`src/rtl/exu_mdu_ysyx_23060136.sv`:
```
`default_nettype none
// ============================================================================
// exu_mdu_ysyx_23060136 : iterative RV32M multiply/divide unit (1 bit/cycle)
// Rev 1.0
// ============================================================================
module exu_mdu_ysyx_23060136 (
    input  logic        clk,
    input  logic        rst,
    input  logic        EXU_MDU_valid,
    output logic        EXU_MDU_ready,
    input  logic [2:0]  EXU_MDU_op,
    input  logic [31:0] EXU_HAZARD_rs1_data,
    input  logic [31:0] EXU_HAZARD_rs2_data,
    input  logic        EXU_MDU_flush,
    output logic [31:0] EXU_MDU_result,
    output logic        EXU_MDU_result_valid,
    input  logic        EXU_MDU_result_ready
);
    localparam logic [31:0] ALL_ONES = 32'hFFFF_FFFF;
    localparam logic [31:0] INT_MIN  = 32'h8000_0000;

    typedef enum logic [1:0] {
        IDLE = 2'd0,
        BUSY = 2'd1,
        FIX  = 2'd2,
        DONE = 2'd3
    } state_t;

    state_t      state, state_nx;
    logic [2:0]  op_q;
    logic        sign_a, sign_b;
    logic [31:0] mag_a, mag_b;
    logic [63:0] acc, acc_nx;
    logic [4:0]  cnt;
    logic [31:0] fix_result;

    logic        accept, in_div, in_sa, in_sb, a_neg, b_neg;
    logic        div_zero, div_ovf, fast;
    logic [31:0] mag_a_in, mag_b_in, fast_result;
    logic [32:0] rem_sh;
    logic [31:0] rem_sub;
    logic [63:0] prod;

    assign EXU_MDU_ready = (state == IDLE);
    assign accept = EXU_MDU_valid && EXU_MDU_ready && !EXU_MDU_flush;

    always_comb begin
        in_div   = EXU_MDU_op[2];
        in_sa    = (EXU_MDU_op == 3'b001) || (EXU_MDU_op == 3'b010) ||
                   (EXU_MDU_op == 3'b100) || (EXU_MDU_op == 3'b110);
        in_sb    = (EXU_MDU_op == 3'b001) || (EXU_MDU_op == 3'b100) ||
                   (EXU_MDU_op == 3'b110);
        a_neg    = in_sa && EXU_HAZARD_rs1_data[31];
        b_neg    = in_sb && EXU_HAZARD_rs2_data[31];
        mag_a_in = a_neg ? (~EXU_HAZARD_rs1_data + 32'd1) : EXU_HAZARD_rs1_data;
        mag_b_in = b_neg ? (~EXU_HAZARD_rs2_data + 32'd1) : EXU_HAZARD_rs2_data;
        div_zero = in_div && (EXU_HAZARD_rs2_data == 32'd0);
        div_ovf  = in_div && !EXU_MDU_op[0] && (EXU_HAZARD_rs1_data == INT_MIN) &&
                   (EXU_HAZARD_rs2_data == ALL_ONES);
        fast     = div_zero || div_ovf;
        if (div_zero)
            fast_result = EXU_MDU_op[1] ? EXU_HAZARD_rs1_data : ALL_ONES;
        else
            fast_result = EXU_MDU_op[1] ? 32'd0 : INT_MIN;
    end

    // One iteration: shift-add for multiply, restoring subtract for divide
    always_comb begin
        acc_nx  = acc;
        rem_sh  = acc[63:31];
        rem_sub = rem_sh[31:0] - mag_b;
        if (op_q[2]) begin
            if (rem_sh >= {1'b0, mag_b})
                acc_nx = {rem_sub, acc[30:0], 1'b1};
            else
                acc_nx = {rem_sh[31:0], acc[30:0], 1'b0};
        end else if (mag_b[cnt]) begin
            acc_nx = acc + ({32'd0, mag_a} << cnt);
        end
    end

    always_comb begin
        prod = (sign_a ^ sign_b) ? (~acc + 64'd1) : acc;
        if (op_q[2]) begin
            if (op_q[1])
                fix_result = sign_a ? (~acc[63:32] + 32'd1) : acc[63:32];
            else
                fix_result = (sign_a ^ sign_b) ? (~acc[31:0] + 32'd1) : acc[31:0];
        end else begin
            fix_result = (op_q == 3'b000) ? prod[31:0] : prod[63:32];
        end
    end

    always_comb begin
        state_nx = state;
        case (state)
            IDLE: if (accept) state_nx = fast ? DONE : BUSY;
            BUSY: if (cnt == 5'd31) state_nx = FIX;
            FIX:  state_nx = DONE;
            DONE: if (EXU_MDU_result_ready) state_nx = IDLE;
            default: state_nx = IDLE;
        endcase
        if (EXU_MDU_flush) state_nx = IDLE;
    end

    always_ff @(posedge clk or negedge rst) begin
        if (!rst) state <= IDLE;
        else      state <= state_nx;
    end

    always_ff @(posedge clk or negedge rst) begin
        if (!rst) begin
            op_q                 <= 3'd0;
            sign_a               <= 1'b0;
            sign_b               <= 1'b0;
            mag_a                <= 32'd0;
            mag_b                <= 32'd0;
            acc                  <= 64'd0;
            cnt                  <= 5'd0;
            EXU_MDU_result       <= 32'd0;
            EXU_MDU_result_valid <= 1'b0;
        end else if (EXU_MDU_flush) begin
            cnt                  <= 5'd0;
            EXU_MDU_result_valid <= 1'b0;
        end else begin
            case (state)
                IDLE: if (accept) begin
                    op_q   <= EXU_MDU_op;
                    sign_a <= a_neg;
                    sign_b <= b_neg;
                    mag_a  <= mag_a_in;
                    mag_b  <= mag_b_in;
                    cnt    <= 5'd0;
                    acc    <= in_div ? {32'd0, mag_a_in} : 64'd0;
                    if (fast) begin
                        EXU_MDU_result       <= fast_result;
                        EXU_MDU_result_valid <= 1'b1;
                    end
                end
                BUSY: begin
                    acc <= acc_nx;
                    cnt <= cnt + 5'd1;
                end
                FIX: begin
                    EXU_MDU_result       <= fix_result;
                    EXU_MDU_result_valid <= 1'b1;
                end
                DONE: if (EXU_MDU_result_ready) EXU_MDU_result_valid <= 1'b0;
                default: ;
            endcase
        end
    end
endmodule
`default_nettype wire

```
`config.mk`:
```
export PLATFORM = ihp-sg13g2
export DESIGN_NAME = exu_mdu_ysyx_23060136
export DESIGN_NICKNAME = d
export VERILOG_FILES = /design/src/rtl/exu_mdu_ysyx_23060136.sv
export SDC_FILE = /design/constraint.sdc
export NUM_CORES = 1
export LEC_CHECK = 0
export ABC_AREA = 0
export BUFFER_PORTS_ARGS = -buffer_cell sg13g2_buf_4
export CORE_ASPECT_RATIO = 1.25
export CORE_MARGIN = 22
export CORE_UTILIZATION = 62
export DETAILED_ROUTE_END_ITERATION = 10
export PLACE_DENSITY = 0.82
export REMOVE_ABC_BUFFERS = 1
export SETUP_SLACK_MARGIN = 0.4
export SLEW_MARGIN = 0
export SYNTH_ARGS = -nofsm -noshare
export SYNTH_HDL_FRONTEND = slang
export SYNTH_SLANG_ARGS = --single-unit
```
`constraint.sdc`:
```
create_clock -name clk -period 6.67 [get_ports clk]
set_input_delay 1.6675 -clock clk [delete_from_list [all_inputs] [get_ports clk]]
set_output_delay 1.6675 -clock clk [all_outputs]
set_load 0.05 [all_outputs]
```
After elaboration in Yosys (flattened, before gate mapping)

Index checks and enable logic that the tools add are counted.

Register bits: 173
Output and inout port bits: 34

Add/sub/neg operators: 8
$lt $le $gt $ge: 2
Equal/unequal tests: 17
Shift-type cells: 1
Mux-type cells: 36
Bitwise logic cells: 7
Reduce and logical (&&, ||, !) cells: 29

Operators with widths:

| kind                  | number |
|---|---|
| $mux 32               | 13 |
| $mux 64               | 5 |
| $add 32x1->32 const B | 4 |
| $not 32->32           | 4 |
| $pmux 64 s2           | 1 |
| $add 64x1->64 const B | 1 |
| $add 64x64->64        | 1 |
| $eq 32x32->1 const B  | 2 |
| $not 64->64           | 1 |
| $pmux 32 s2           | 1 |
| $shl 32x5->64         | 1 |
| $ge 33x32->1          | 1 |
| $logic_not 32->1      | 1 |
| $sub 32x32->32        | 1 |
| $reduce_and 4->1      | 3 |
| $mux 2                | 5 |
| $mux 5                | 2 |
| $pmux 5 s2            | 1 |
| $ne 3x3->1 const B    | 3 |
| $logic_and 1x1->1     | 8 |
| $pmux 2 s4            | 1 |
| $eq 3x3->1 const B    | 2 |
| $logic_or 1x1->1      | 6 |
| $lt 5x6->1 const B    | 1 |
| other kinds (21)      | 31 |

Longest topological paths before layout

Gate-level depths: netlist of the first run.

Word-level depth: 9
Gate-level depth with buffers: 31

Worst setup path before layout of the first run

No wires, ideal clock.

Kind: input -> register
Start point: input port EXU_HAZARD_rs2_data[1]
End point: register EXU_MDU_result[22]
Data arrival time: 4.532 ns
Setup slack: 2.011 ns
Cell stages on the path: 31
Path through: buf_4 -> or4_1 -> buf_2 -> nor4_2 -> nand2b_1 -> nor3_2 -> nand2b_2 -> or4_1 -> buf_2 -> nor3_2 -> nand2b_2 -> nor3_2 -> nand2b_2 -> nor3_2 -> nand2b_2 -> nor3_2 -> nand2b_2 -> nor3_2 -> nand2b_1 -> nor3_1 -> and2_1 -> buf_2 -> or2_1 -> buf_2 -> nand3_1 -> buf_4 -> or2_1 -> buf_4 -> buf_4 -> buf_8 -> o21ai_1

Word-level cells in the longest chain between the ends: 6

Ends and longest elaborated chain:

| what                   | line | RTL |
|---|---|---|
| start: declaration     | 13   | `input logic [31:0] EXU_HAZARD_rs2_data,` |
| $logic_not 32->1       | 57   | `div_zero = in_div && (EXU_HAZARD_rs2_data == 32'd0);` |
| $logic_and 1x1->1      | 57   |  |
| $mux 32                | 61   | `if (div_zero)` |
| $mux 32                | 135  | `if (fast) begin` |
| $mux 32                | 127  | `IDLE: if (accept) begin` |
| $pmux 32 s2            | 126  | `case (state)` |
| end signal: assignment | 136  | `EXU_MDU_result <= fast_result;` |
| end signal: assignment | 145  | `EXU_MDU_result <= fix_result;` |
| end: declaration       | 15   | `output logic [31:0] EXU_MDU_result,` |

Parallel ways exist; a longest one is shown, timed or not. The select of a mux whose other input is x is not followed.
A chain may end at the register's enable or synchronous reset.

Worst setup path after layout of the first run

Start point: input port EXU_HAZARD_rs1_data[3]
End point: register EXU_MDU_result[27]

Word-level cells in the longest chain between the ends: 6

Ends and longest elaborated chain:

| what                              | line | RTL |
|---|---|---|
| start: declaration                | 12   | `input logic [31:0] EXU_HAZARD_rs1_data,` |
| $eq 32x32->1                      | 58   | `div_ovf = in_div && !EXU_MDU_op[0] && (EXU_HAZARD_rs1_data == INT_MIN) &&` |
| $logic_and 1x1->1 (2 in series)   | 58   |  |
| $logic_or 1x1->1                  | 60   | `fast = div_zero \|\| div_ovf;` |
| $ne 2x1->1 (no source line)       | n/a  |  |
| $reduce_and 4->1 (no source line) | n/a  |  |

Every way passes these cells.

==> results.yml, run 1 <==
status:
  status: "complete, but fails checks"
  violations: "fanout limit"
clock_tree:
  postCtsSetupRepairBufs: 0
  clk_latency_ns: 0.40
  cts_resized: 0
  cts_max_level: 5
  cts_num_sinks: 173
  cts-root-buf: "buf_8"
  clockBufferDepth: 3
  holdBufCountCts: 0
  path_clk_slew_ns: 0.03
  cts_tree: "built"
  numCtsBuffers: 49
floorplanning:
  initial_core_util: 0.6248
  num_rows: 73
  ios: 106
  nWellTaps: 0
  die_h_um: 321.6
  core_mm2: 0.06119
  die_w_um: 266.1
  dieArea_mm2: 0.08559
critical_path:
  crit_path_max_fanout: 8
  cp-end-kind: "flip-flop"
  path_class: "input pin to flip-flop"
  worstSetupStartpointType: "input pin"
  arrival_ns: 5.55
  r2r_slack_ns: 1.49
  crit_required_ns: 6.90
logic_synthesis:
  synth-compound-area-share: 0.2069
  yosys-top-cells-area: "dfrbpq_1 (22%), o21ai_1 (8.5%), xnor2_1 (7.7%)"
  yosysUniqueCellTypes: 40
  synth_top_area_frac: 0.2217
  netlist_area_mm2: 0.03823
  yosys_warnings: 1
  synth_xor_xnor_area_share: 0.1082
  synth_comb_area_leader: "simple AND/OR/NAND/NOR gates"
  synthMuxAreaShare: 0.1085
  yosysSeqAreaShare: 0.2217
  synth_ff_type: "dfrbpq_1"
  syn_avg_cell_area_um2: 12.83
  yosys.area.top_type: "dfrbpq_1"
  synth_simple_gate_area_frac: 0.2413
  synthCells: 2981
  yosys_register_bits: 173
final_layout:
  drive_above_1_share: 0.07389
  antenna_cells: 0
  seqCellArea_mm2: 0.008475
  nFillCells: 3114
  multi_input_area_mm2: 0.02542
  fin_nets: 3052
  syn_to_final_growth_pct: 3.099
  fin_util: 0.6442
drt:
  totalWireLength_um: 100500
  drt-initial-drc-count: 2443
  final_antenna_net_count: 0
  dr.pass1.iters: 5
  detailroute.via_count: 22640
  wl_per_cell_um: 33.59
  routed_via_density: 7.569
  drc: 0
sta:
  relSlewSlack: 0.7952
  drv_fanout: 1
  timing.setup.tns_ns: 0
  final.setup.worst_slack_ns: 1.359
  max_freq_mhz: 188.3
  finalHoldViolations: 0
  finalMaxSlewViolations: 0
  rsz0062_at_grt: "no"
  tightest_slew_ns: 0.5134
  setup_viol: 0
  min_period_over_period: 0.7963
  fin_crit_ns: 5.311
  whs_ns: 0.2869
  skew_ns: 0.02626
grt:
  grt_pass1_vias: 20390
  grt_pass1_wl_um: 149300
  antenna_found_initial: 0
  grt_use_total: 0.1514
  grt_max_degree: 17
  gr-total-overflow: 0
job:
  drv_cap: 0
placed_design:
  place.gp.congestion: 0.6134
  place_worst_setup_slack_ns: 1.129
  io_buffer_count: 105
  place_hpwl_um: 82640
worst_hold_path:
  hold_class: "flip-flop to flip-flop"
power_and_ir_drop:
  leakage_nw: 1605
  ir_drop_mv: 3.931
  p_per_area_mw_per_mm2: 164.3
  total_power_w: 0.006475
## cells in the mapped netlist, types with 23 or more instances
library cell  instances
o21ai_1             358
nand2_1             327
nor2_1              273
buf_1               264
xnor2_1             202
a21oi_1             174
dfrbpq_1            173
inv_1               107
a22oi_1              95
mux2_1               90
buf_2                86
a21o_1               84
xor2_1               83
nand2b_1             75
mux4_1               66
nor3_1               65
nor2b_1              61
a221oi_1             56
and2_1               55
nand3_1              51
buf_4                36
or2_1                23
## area by class of cell
type	instances	share of cell area
Timing Repair Buffer	352	0.08419
Inverter	113	0.01588
Clock inverter	13	0.001795
Multi-Input combinational cell	2291	0.6450
Sequential cell	173	0.2150
Clock buffer	49	0.03816
## routing by layer
layer / routed length (um) / global-route usage / up-vias
Metal1: - / - / 10330
Metal2: 45660 / 0.3821 / 10440
Metal3: 39360 / 0.2095 / 1814
Metal4: 15090 / 0.03543 / 53
Metal5: 367 / 0 / -
## cell usage in the layout (no fill, tap or decap), types with 6 or more instances in the layout
| cell | instances |
|---|---|
| a21o_1 | 84 |
| a21oi_1 | 174 |
| a21oi_2 | 10 |
| a221oi_1 | 56 |
| a22oi_1 | 95 |
| and2_1 | 55 |
| and3_1 | 14 |
| buf_1 | 246 |
| buf_16 | 16 |
| buf_4 | 105 |
| buf_8 | 33 |
| dfrbpq_1 | 173 |
| inv_1 | 120 |
| inv_2 | 6 |
| mux2_1 | 90 |
| mux4_1 | 66 |
| nand2_1 | 327 |
| nand2b_1 | 75 |
| nand2b_2 | 7 |
| nand3_1 | 51 |
| nand3b_1 | 17 |
| nand4_1 | 22 |
| nor2_1 | 273 |
| nor2_2 | 7 |
| nor2b_1 | 61 |
| nor3_1 | 65 |
| nor3_2 | 20 |
| nor4_1 | 20 |
| nor4_2 | 8 |
| o21ai_1 | 358 |
| or2_1 | 23 |
| or4_1 | 12 |
| xnor2_1 | 202 |
| xor2_1 | 83 |
## where the power goes
part           internal [W]  total, W  switching [W]
sequential          0.00182   0.00216       0.000342
combinational       0.00126   0.00321        0.00195
clock              0.000719   0.00110       0.000382
## per-stage QoR
step | area [um^2] | instances
final | 39420 | 2991
after detailed placement | 37840 | 2929
after global routing | 39420 | 2991
after CTS | 39420 | 2991
after floorplan | 34520 | 2577
after global placement | 37840 | 2929
## kinds of logic after synthesis
group,after synthesis
xor gates and xnor gates,285
muxes,156
buffers and inverters,517
and+or+nand+nor,1071
AOI/OAI and AO/OA,779
DFF,173
## state kept, by name (all words and copies together) (netlist names)
register / flops
sign_b: 1
mag_a: 32
EXU_MDU_result: 32
acc: 64
cnt: 5
EXU_MDU_result_valid: 1
op_q: 3
state: 2
sign_a: 1
mag_b: 32
## final timing paths
check	depth (start not counted)	startpoint	to
min reg2reg	2	mag_a[4]	mag_a[4]
max in group asynchronous	6	rst	acc[34]
max	27	EXU_HAZARD_rs1_data[3]	EXU_MDU_result[27]
min in group asynchronous	1	rst	acc[19]
max reg2reg	26	cnt[0]	acc[61]
min	2	mag_a[4]	mag_a[4]
## worst max-delay path, stage by stage
cell      delay, ns
buf_4          0.06
nor4_2         0.16
inv_1          0.08
nor4_2         0.20
nand2b_2       0.14
nor4_2         0.17
nand3_1        0.26
nor3_2         0.21
nand2b_1       0.13
nand2b_1       0.17
nor4_2         0.14
nand2b_1       0.13
nor2_1         0.13
nand2b_1       0.13
nor3_2         0.10
nand2_1        0.13
nor3_2         0.13
nand2_1        0.12
o21ai_1        0.11
or2_1          0.13
nand3_1        0.11
buf_1          0.19
buf_1          0.21
buf_1          0.19
nor2_2         0.15
a22oi_1        0.10
o21ai_1        0.06
(Power assumes the default switching activity.)
==> run 2: changes to the inputs <==
Settings changed: CORE_UTILIZATION 62 to 59, PLACE_DENSITY 0.82 to 0.81.
Clock period 6.67 ns to 4.5 ns, I/O delays scaled along.
==> run 2 against run 1 <==
Against the previous run: the run still ends with fanout limit unresolved; routed wire length up 5.9%; setup slack worse by 1.0 ns; largest power group unchanged; combinational power rose by 57%; sequential share of layout area decreased by 1.5 points; die area is 4.3% higher; critical path type unchanged.
==> results.yml, run 2 (synthesis gave the netlist of run 1 again) <==
sta:
  skew_ns: 0.009768
  relSlewSlack: 0.8022
  finalMaxSlewViolations: 0
  tightest_slew_ns: 0.4959
  timing.setup.tns_ns: 0
  max_freq_mhz: 239.8
  min_period_over_period: 0.9268
  rsz0062_at_grt: "yes"
  fin_crit_ns: 4.170
  finalHoldViolations: 0
  drv_fanout: 1
  setup_viol: 0
final_layout:
  antenna_cells: 0
  largest_reg_flops: 64
  multi_input_area_mm2: 0.02568
  syn_to_final_growth_pct: 10.79
  final_common_cell: "o21ai_1"
  seqCellArea_mm2: 0.008484
  final_area_mm2: 0.04236
  regMostFlops: "acc"
  final_cells: 3170
  fin_util: 0.6567
  fin_nets: 3231
  nFillCells: 3113
  layout_common_cells: "o21ai_1 (358), buf_1 (352), nand2_1 (313), nor2_1 (271), xnor2_1 (202)"
  drive_above_1_share: 0.1110
clock_tree:
  numCtsBuffers: 49
  cts_tree: "built"
  clk_latency_ns: 0.30
  cts_max_level: 5
  path_clk_slew_ns: 0.02
  clockBufferDepth: 3
  cts-root-buf: "buf_16"
  cts_num_sinks: 173
drt:
  dr.pass1.iters: 5
  totalWireLength_um: 106400
  routed_via_density: 7.530
  detailroute.via_count: 23870
  drt-initial-drc-count: 2537
  final_antenna_net_count: 0
  drc: 0
  wl_per_cell_um: 33.57
power_and_ir_drop:
  ir_drop_mv: 8.936
  leakage_nw: 1696
  p_per_area_mw_per_mm2: 247.3
status:
  status: "complete, but fails checks"
  violations: "fanout limit"
floorplanning:
  num_rows: 75
  die_h_um: 328.6
  nWellTaps: 0
  core_mm2: 0.06450
  ios: 106
  dieArea_mm2: 0.08928
  die_w_um: 271.7
  initial_core_util: 0.5927
critical_path:
  cp_num_cells: 28
  cpMostUsedCell: "nor4_2"
  max_stage_delay_ns: 0.20
  worstSetupStartpointType: "input pin"
  cp-end-kind: "flip-flop"
  path_class: "input pin to flip-flop"
  crit_required_ns: 4.66
  arrival_ns: 4.33
  reg2reg_depth: 27
  cp_num_buf_inv: 6
  crit_path_max_fanout: 6
  path_delay_family: "simple AND/OR/NAND/NOR gates"
  crit_path_top_delay_cell: "nor4_2"
grt:
  grt_pass1_wl_um: 150500
  grt_pass1_vias: 20580
  gr-total-overflow: 0
  antenna_found_initial: 0
  grt_max_degree: 17
  grt_use_total: 0.1462
placed_design:
  place_hpwl_um: 82000
  io_buffer_count: 105
  post-place-cells: 2967
  place.gp.congestion: 0.6440
  placed_area_mm2: 0.03831
worst_hold_path:
  min_path_cells: 2
  hold_class: "flip-flop to flip-flop"
job:
  drv_cap: 0
run 2: through the flow:
stage	setup slack (ns)	hold slack, ns	total power (W)
finish	0.3295	0.2826	0.01048
global route	0.1365	0.2998	0.01093
CTS	0.3894	0.2908	0.01009
detailed placement	0.03052	0.2841	0.007808
global placement	0.1174	0.2811	0.007651
floorplan	-1.011	0.2800	0.006417
run 2: final timing paths:
kind / from / to / slack (ns)
max: EXU_HAZARD_rs1_data[3] / EXU_MDU_result[27] / 0.33
min: EXU_MDU_result[9] / EXU_MDU_result[9] / 0.28
max reg2reg: cnt[3] / acc[61] / 0.33
min reg2reg: EXU_MDU_result[9] / EXU_MDU_result[9] / 0.28
max in group asynchronous: rst / mag_b[8] / 2.49
min in group asynchronous: rst / mag_a[31] / 1.19
run 2: timing repair:
| item | 4_1_cts | 5_1_grt |
|---|---|---|
| hold buffers | 0 | 0 |
| resized for setup | 7 | 108 |
| pin swaps | 5 | 53 |
| gates cloned | 0 | 0 |
| setup buffers | 3 | 138 |
| setup endpoints to repair | 7 | 61 |
run 2: layer usage:
metal | vias to the layer above | routed length, um | GRT usage
Metal1 | 10700 | - | -
Metal3 | 2091 | 41180 | 0.1982
Metal4 | 71 | 17400 | 0.03294
Metal5 | - | 540 | 0.002441
Metal2 | 11010 | 47280 | 0.3732
run 2: worst min-delay path, delay by kind of cell, from the launching register on:
kind | cells | cell delay (ns)
compound gates | 1 | 0.04
flops | 1 | 0.18
simple gates | 1 | 0.04
run 2: cell type report:
| cell class | instances | share of cell area |
|---|---|---|
| multi-input combinational | 2291 | 0.6062 |
| inverter | 113 | 0.01521 |
| sequential | 173 | 0.2003 |
| clock buffer | 49 | 0.05247 |
| clock inverter | 13 | 0.001671 |
| timing repair buffer | 531 | 0.1241 |
run 2: where the power goes:
group / internal (W) / switching (W) / total, W
Clock: 0.00159 / 0.000654 / 0.00224
Sequential: 0.00270 / 0.000496 / 0.00319
Combinational: 0.00202 / 0.00302 / 0.00504
Total: 0.00630 / 0.00417 / 0.0105
==> run 3: changes to the inputs <==
Settings changed: CORE_ASPECT_RATIO 1.25 to 0.9.
==> run 3 against run 2 <==
Against the previous run: the flow still finishes with violations (fanout limit); die area decreased by 0.12%; global-route usage about the same; sequential cell count stayed put; sequential share of layout area is 0.47 points higher; via count decreased by 0.61%; critical path type unchanged.
==> results.yml, run 3 (synthesis gave the netlist of run 1 again) <==
status:
  status: "complete, but fails checks"
  violations: "fanout limit"
clock_tree:
  cts_tree: "built"
  numCtsBuffers: 49
  cts-root-buf: "buf_8"
  clockBufferDepth: 3
  cts_num_sinks: 173
  cts_max_level: 5
  path_clk_slew_ns: 0.03
  clk_latency_ns: 0.39
placed_design:
  place_hpwl_um: 82830
  place_worst_setup_slack_ns: -0.03059
  placed_area_mm2: 0.03823
  io_buffer_count: 105
  place.gp.congestion: 0.6132
floorplanning:
  dieArea_mm2: 0.08917
  core_mm2: 0.06378
  num_rows: 63
  die_h_um: 285.5
  nWellTaps: 0
  ios: 106
  initial_core_util: 0.5994
  die_w_um: 312.3
final_layout:
  drive_above_1_share: 0.09859
  syn_to_final_growth_pct: 8.215
  final_area_mm2: 0.04137
  antenna_cells: 0
  fin_util: 0.6487
  nFillCells: 3162
  layout_common_cells: "buf_1 (392), o21ai_1 (358), nand2_1 (321), nor2_1 (271), xnor2_1 (202)"
  final_common_cell: "buf_1"
  largest_reg_flops: 64
  regMostFlops: "acc"
  fin_nets: 3246
sta:
  drv_fanout: 1
  skew_ns: 0.01832
  relSlewSlack: 0.7399
  setup_viol: 0
  rsz0062_at_grt: "yes"
  finalHoldViolations: 0
  min_period_over_period: 0.9248
  fin_crit_ns: 4.161
  max_freq_mhz: 240.3
  finalMaxSlewViolations: 0
  final.setup.worst_slack_ns: 0.3385
  timing.setup.tns_ns: 0
  tightest_slew_ns: 0.6522
critical_path:
  crit_path_max_fanout: 7
  cp-end-kind: "flip-flop"
  crit_start: "EXU_HAZARD_rs1_data[0]"
  r2r_end: "acc[61]"
  rr_startpoint: "cnt[0]"
  arrival_ns: 4.42
  r2r_slack_ns: 0.54
  setup.worst_path.end: "EXU_MDU_result[5]"
  worstSetupStartpointType: "input pin"
  path_class: "input pin to flip-flop"
  reg2reg_depth: 29
  crit_required_ns: 4.76
drt:
  wl_per_cell_um: 33.37
  dr.pass1.iters: 9
  detailroute.via_count: 23720
  routed_via_density: 7.449
  totalWireLength_um: 106300
  drc: 0
  drt-initial-drc-count: 2472
  final_antenna_net_count: 0
grt:
  gr-total-overflow: 0
  grt_use_total: 0.1463
  grt_pass1_vias: 21140
  grt_pass1_wl_um: 152300
  antenna_found_initial: 0
  grt_max_degree: 17
power_and_ir_drop:
  leakage_nw: 1675
  total_power_w: 0.009938
  p_per_area_mw_per_mm2: 240.2
  ir_drop_mv: 10.54
worst_hold_path:
  hold_class: "flip-flop to flip-flop"
  holdCritStartpoint: "EXU_MDU_result[21]"
job:
  drv_cap: 0
-- run 3: cell types whose count changed in the layout (fill, tap and decap cells not counted), sizes merged --
cell	delta
buf	+15
-- run 3: worst min path at each step --
stage | endpoint | slack (ns) | cells after the start
2_1_floorplan | mag_b[24] | 0.28 | 2
3_3_place_gp | mag_a[4] | 0.27 | 2
3_5_place_dp | mag_a[4] | 0.28 | 2
4_1_cts | mag_a[4] | 0.29 | 2
5_1_grt | EXU_MDU_result[16] | 0.31 | 2
6_report | EXU_MDU_result[21] | 0.29 | 2
-- run 3: per-layer routing --
layer   vias to the layer above  global-route usage  wire length [um]
Metal1                    10720                   -                 -
Metal2                    10820              0.3504             45090
Metal3                     2049              0.2301             45260
Metal4                      134             0.01658             14600
Metal5                        -            0.002335              1323
-- run 3: cell type report --
class                   instances  area [um^2]  area share
inverters                     113        626.0     0.01513
repair buffers                546         5062      0.1224
clock inverters                13        70.76    0.001710
clock buffers                  49         1504     0.03635
multi-input cells            2291        25630      0.6194
flip-flops and latches        173         8482      0.2050
-- run 3: through the flow --
step	hold slack [ns]	instances
after CTS	0.2879	3048
after global placement	0.2709	2966
after detailed placement	0.2804	2967
final	0.2853	3185
after global routing	0.3129	3185
after floorplan	0.2800	2577
-- run 3: what timing repair did --
item | 4_1_cts | 5_1_grt
endpoints found under the setup margin | 16 | 66
hold buffers | 0 | 0
pin swaps | 14 | 60
gates resized for setup | 18 | 60
setup buffers | 19 | 137
hold endpoints to repair | 0 | 0
-- run 3: power breakdown --
part	total [W]	internal, W	switching, W
registers	0.00319	0.00269	0.000502
clock network	0.00165	0.00107	0.000579
logic	0.00510	0.00204	0.00306
total	0.00994	0.00579	0.00414
-- run 3: critical path: stages --
cell	delay [ns]
buf_8	0.07
nor4_2	0.16
inv_1	0.08
nor4_2	0.21
nand2b_2	0.09
nor4_2	0.20
nand3_1	0.19
nor3_2	0.18
nand2b_1	0.12
nand2b_2	0.15
nor4_2	0.18
nand2b_1	0.13
nor2_2	0.08
nand2b_1	0.11
nor3_2	0.14
nand2_2	0.08
nor3_2	0.12
nand2_2	0.08
o21ai_1	0.09
or2_1	0.12
nand3_1	0.15
or2_2	0.21
buf_8	0.10
nor4_2	0.15
a21o_1	0.11
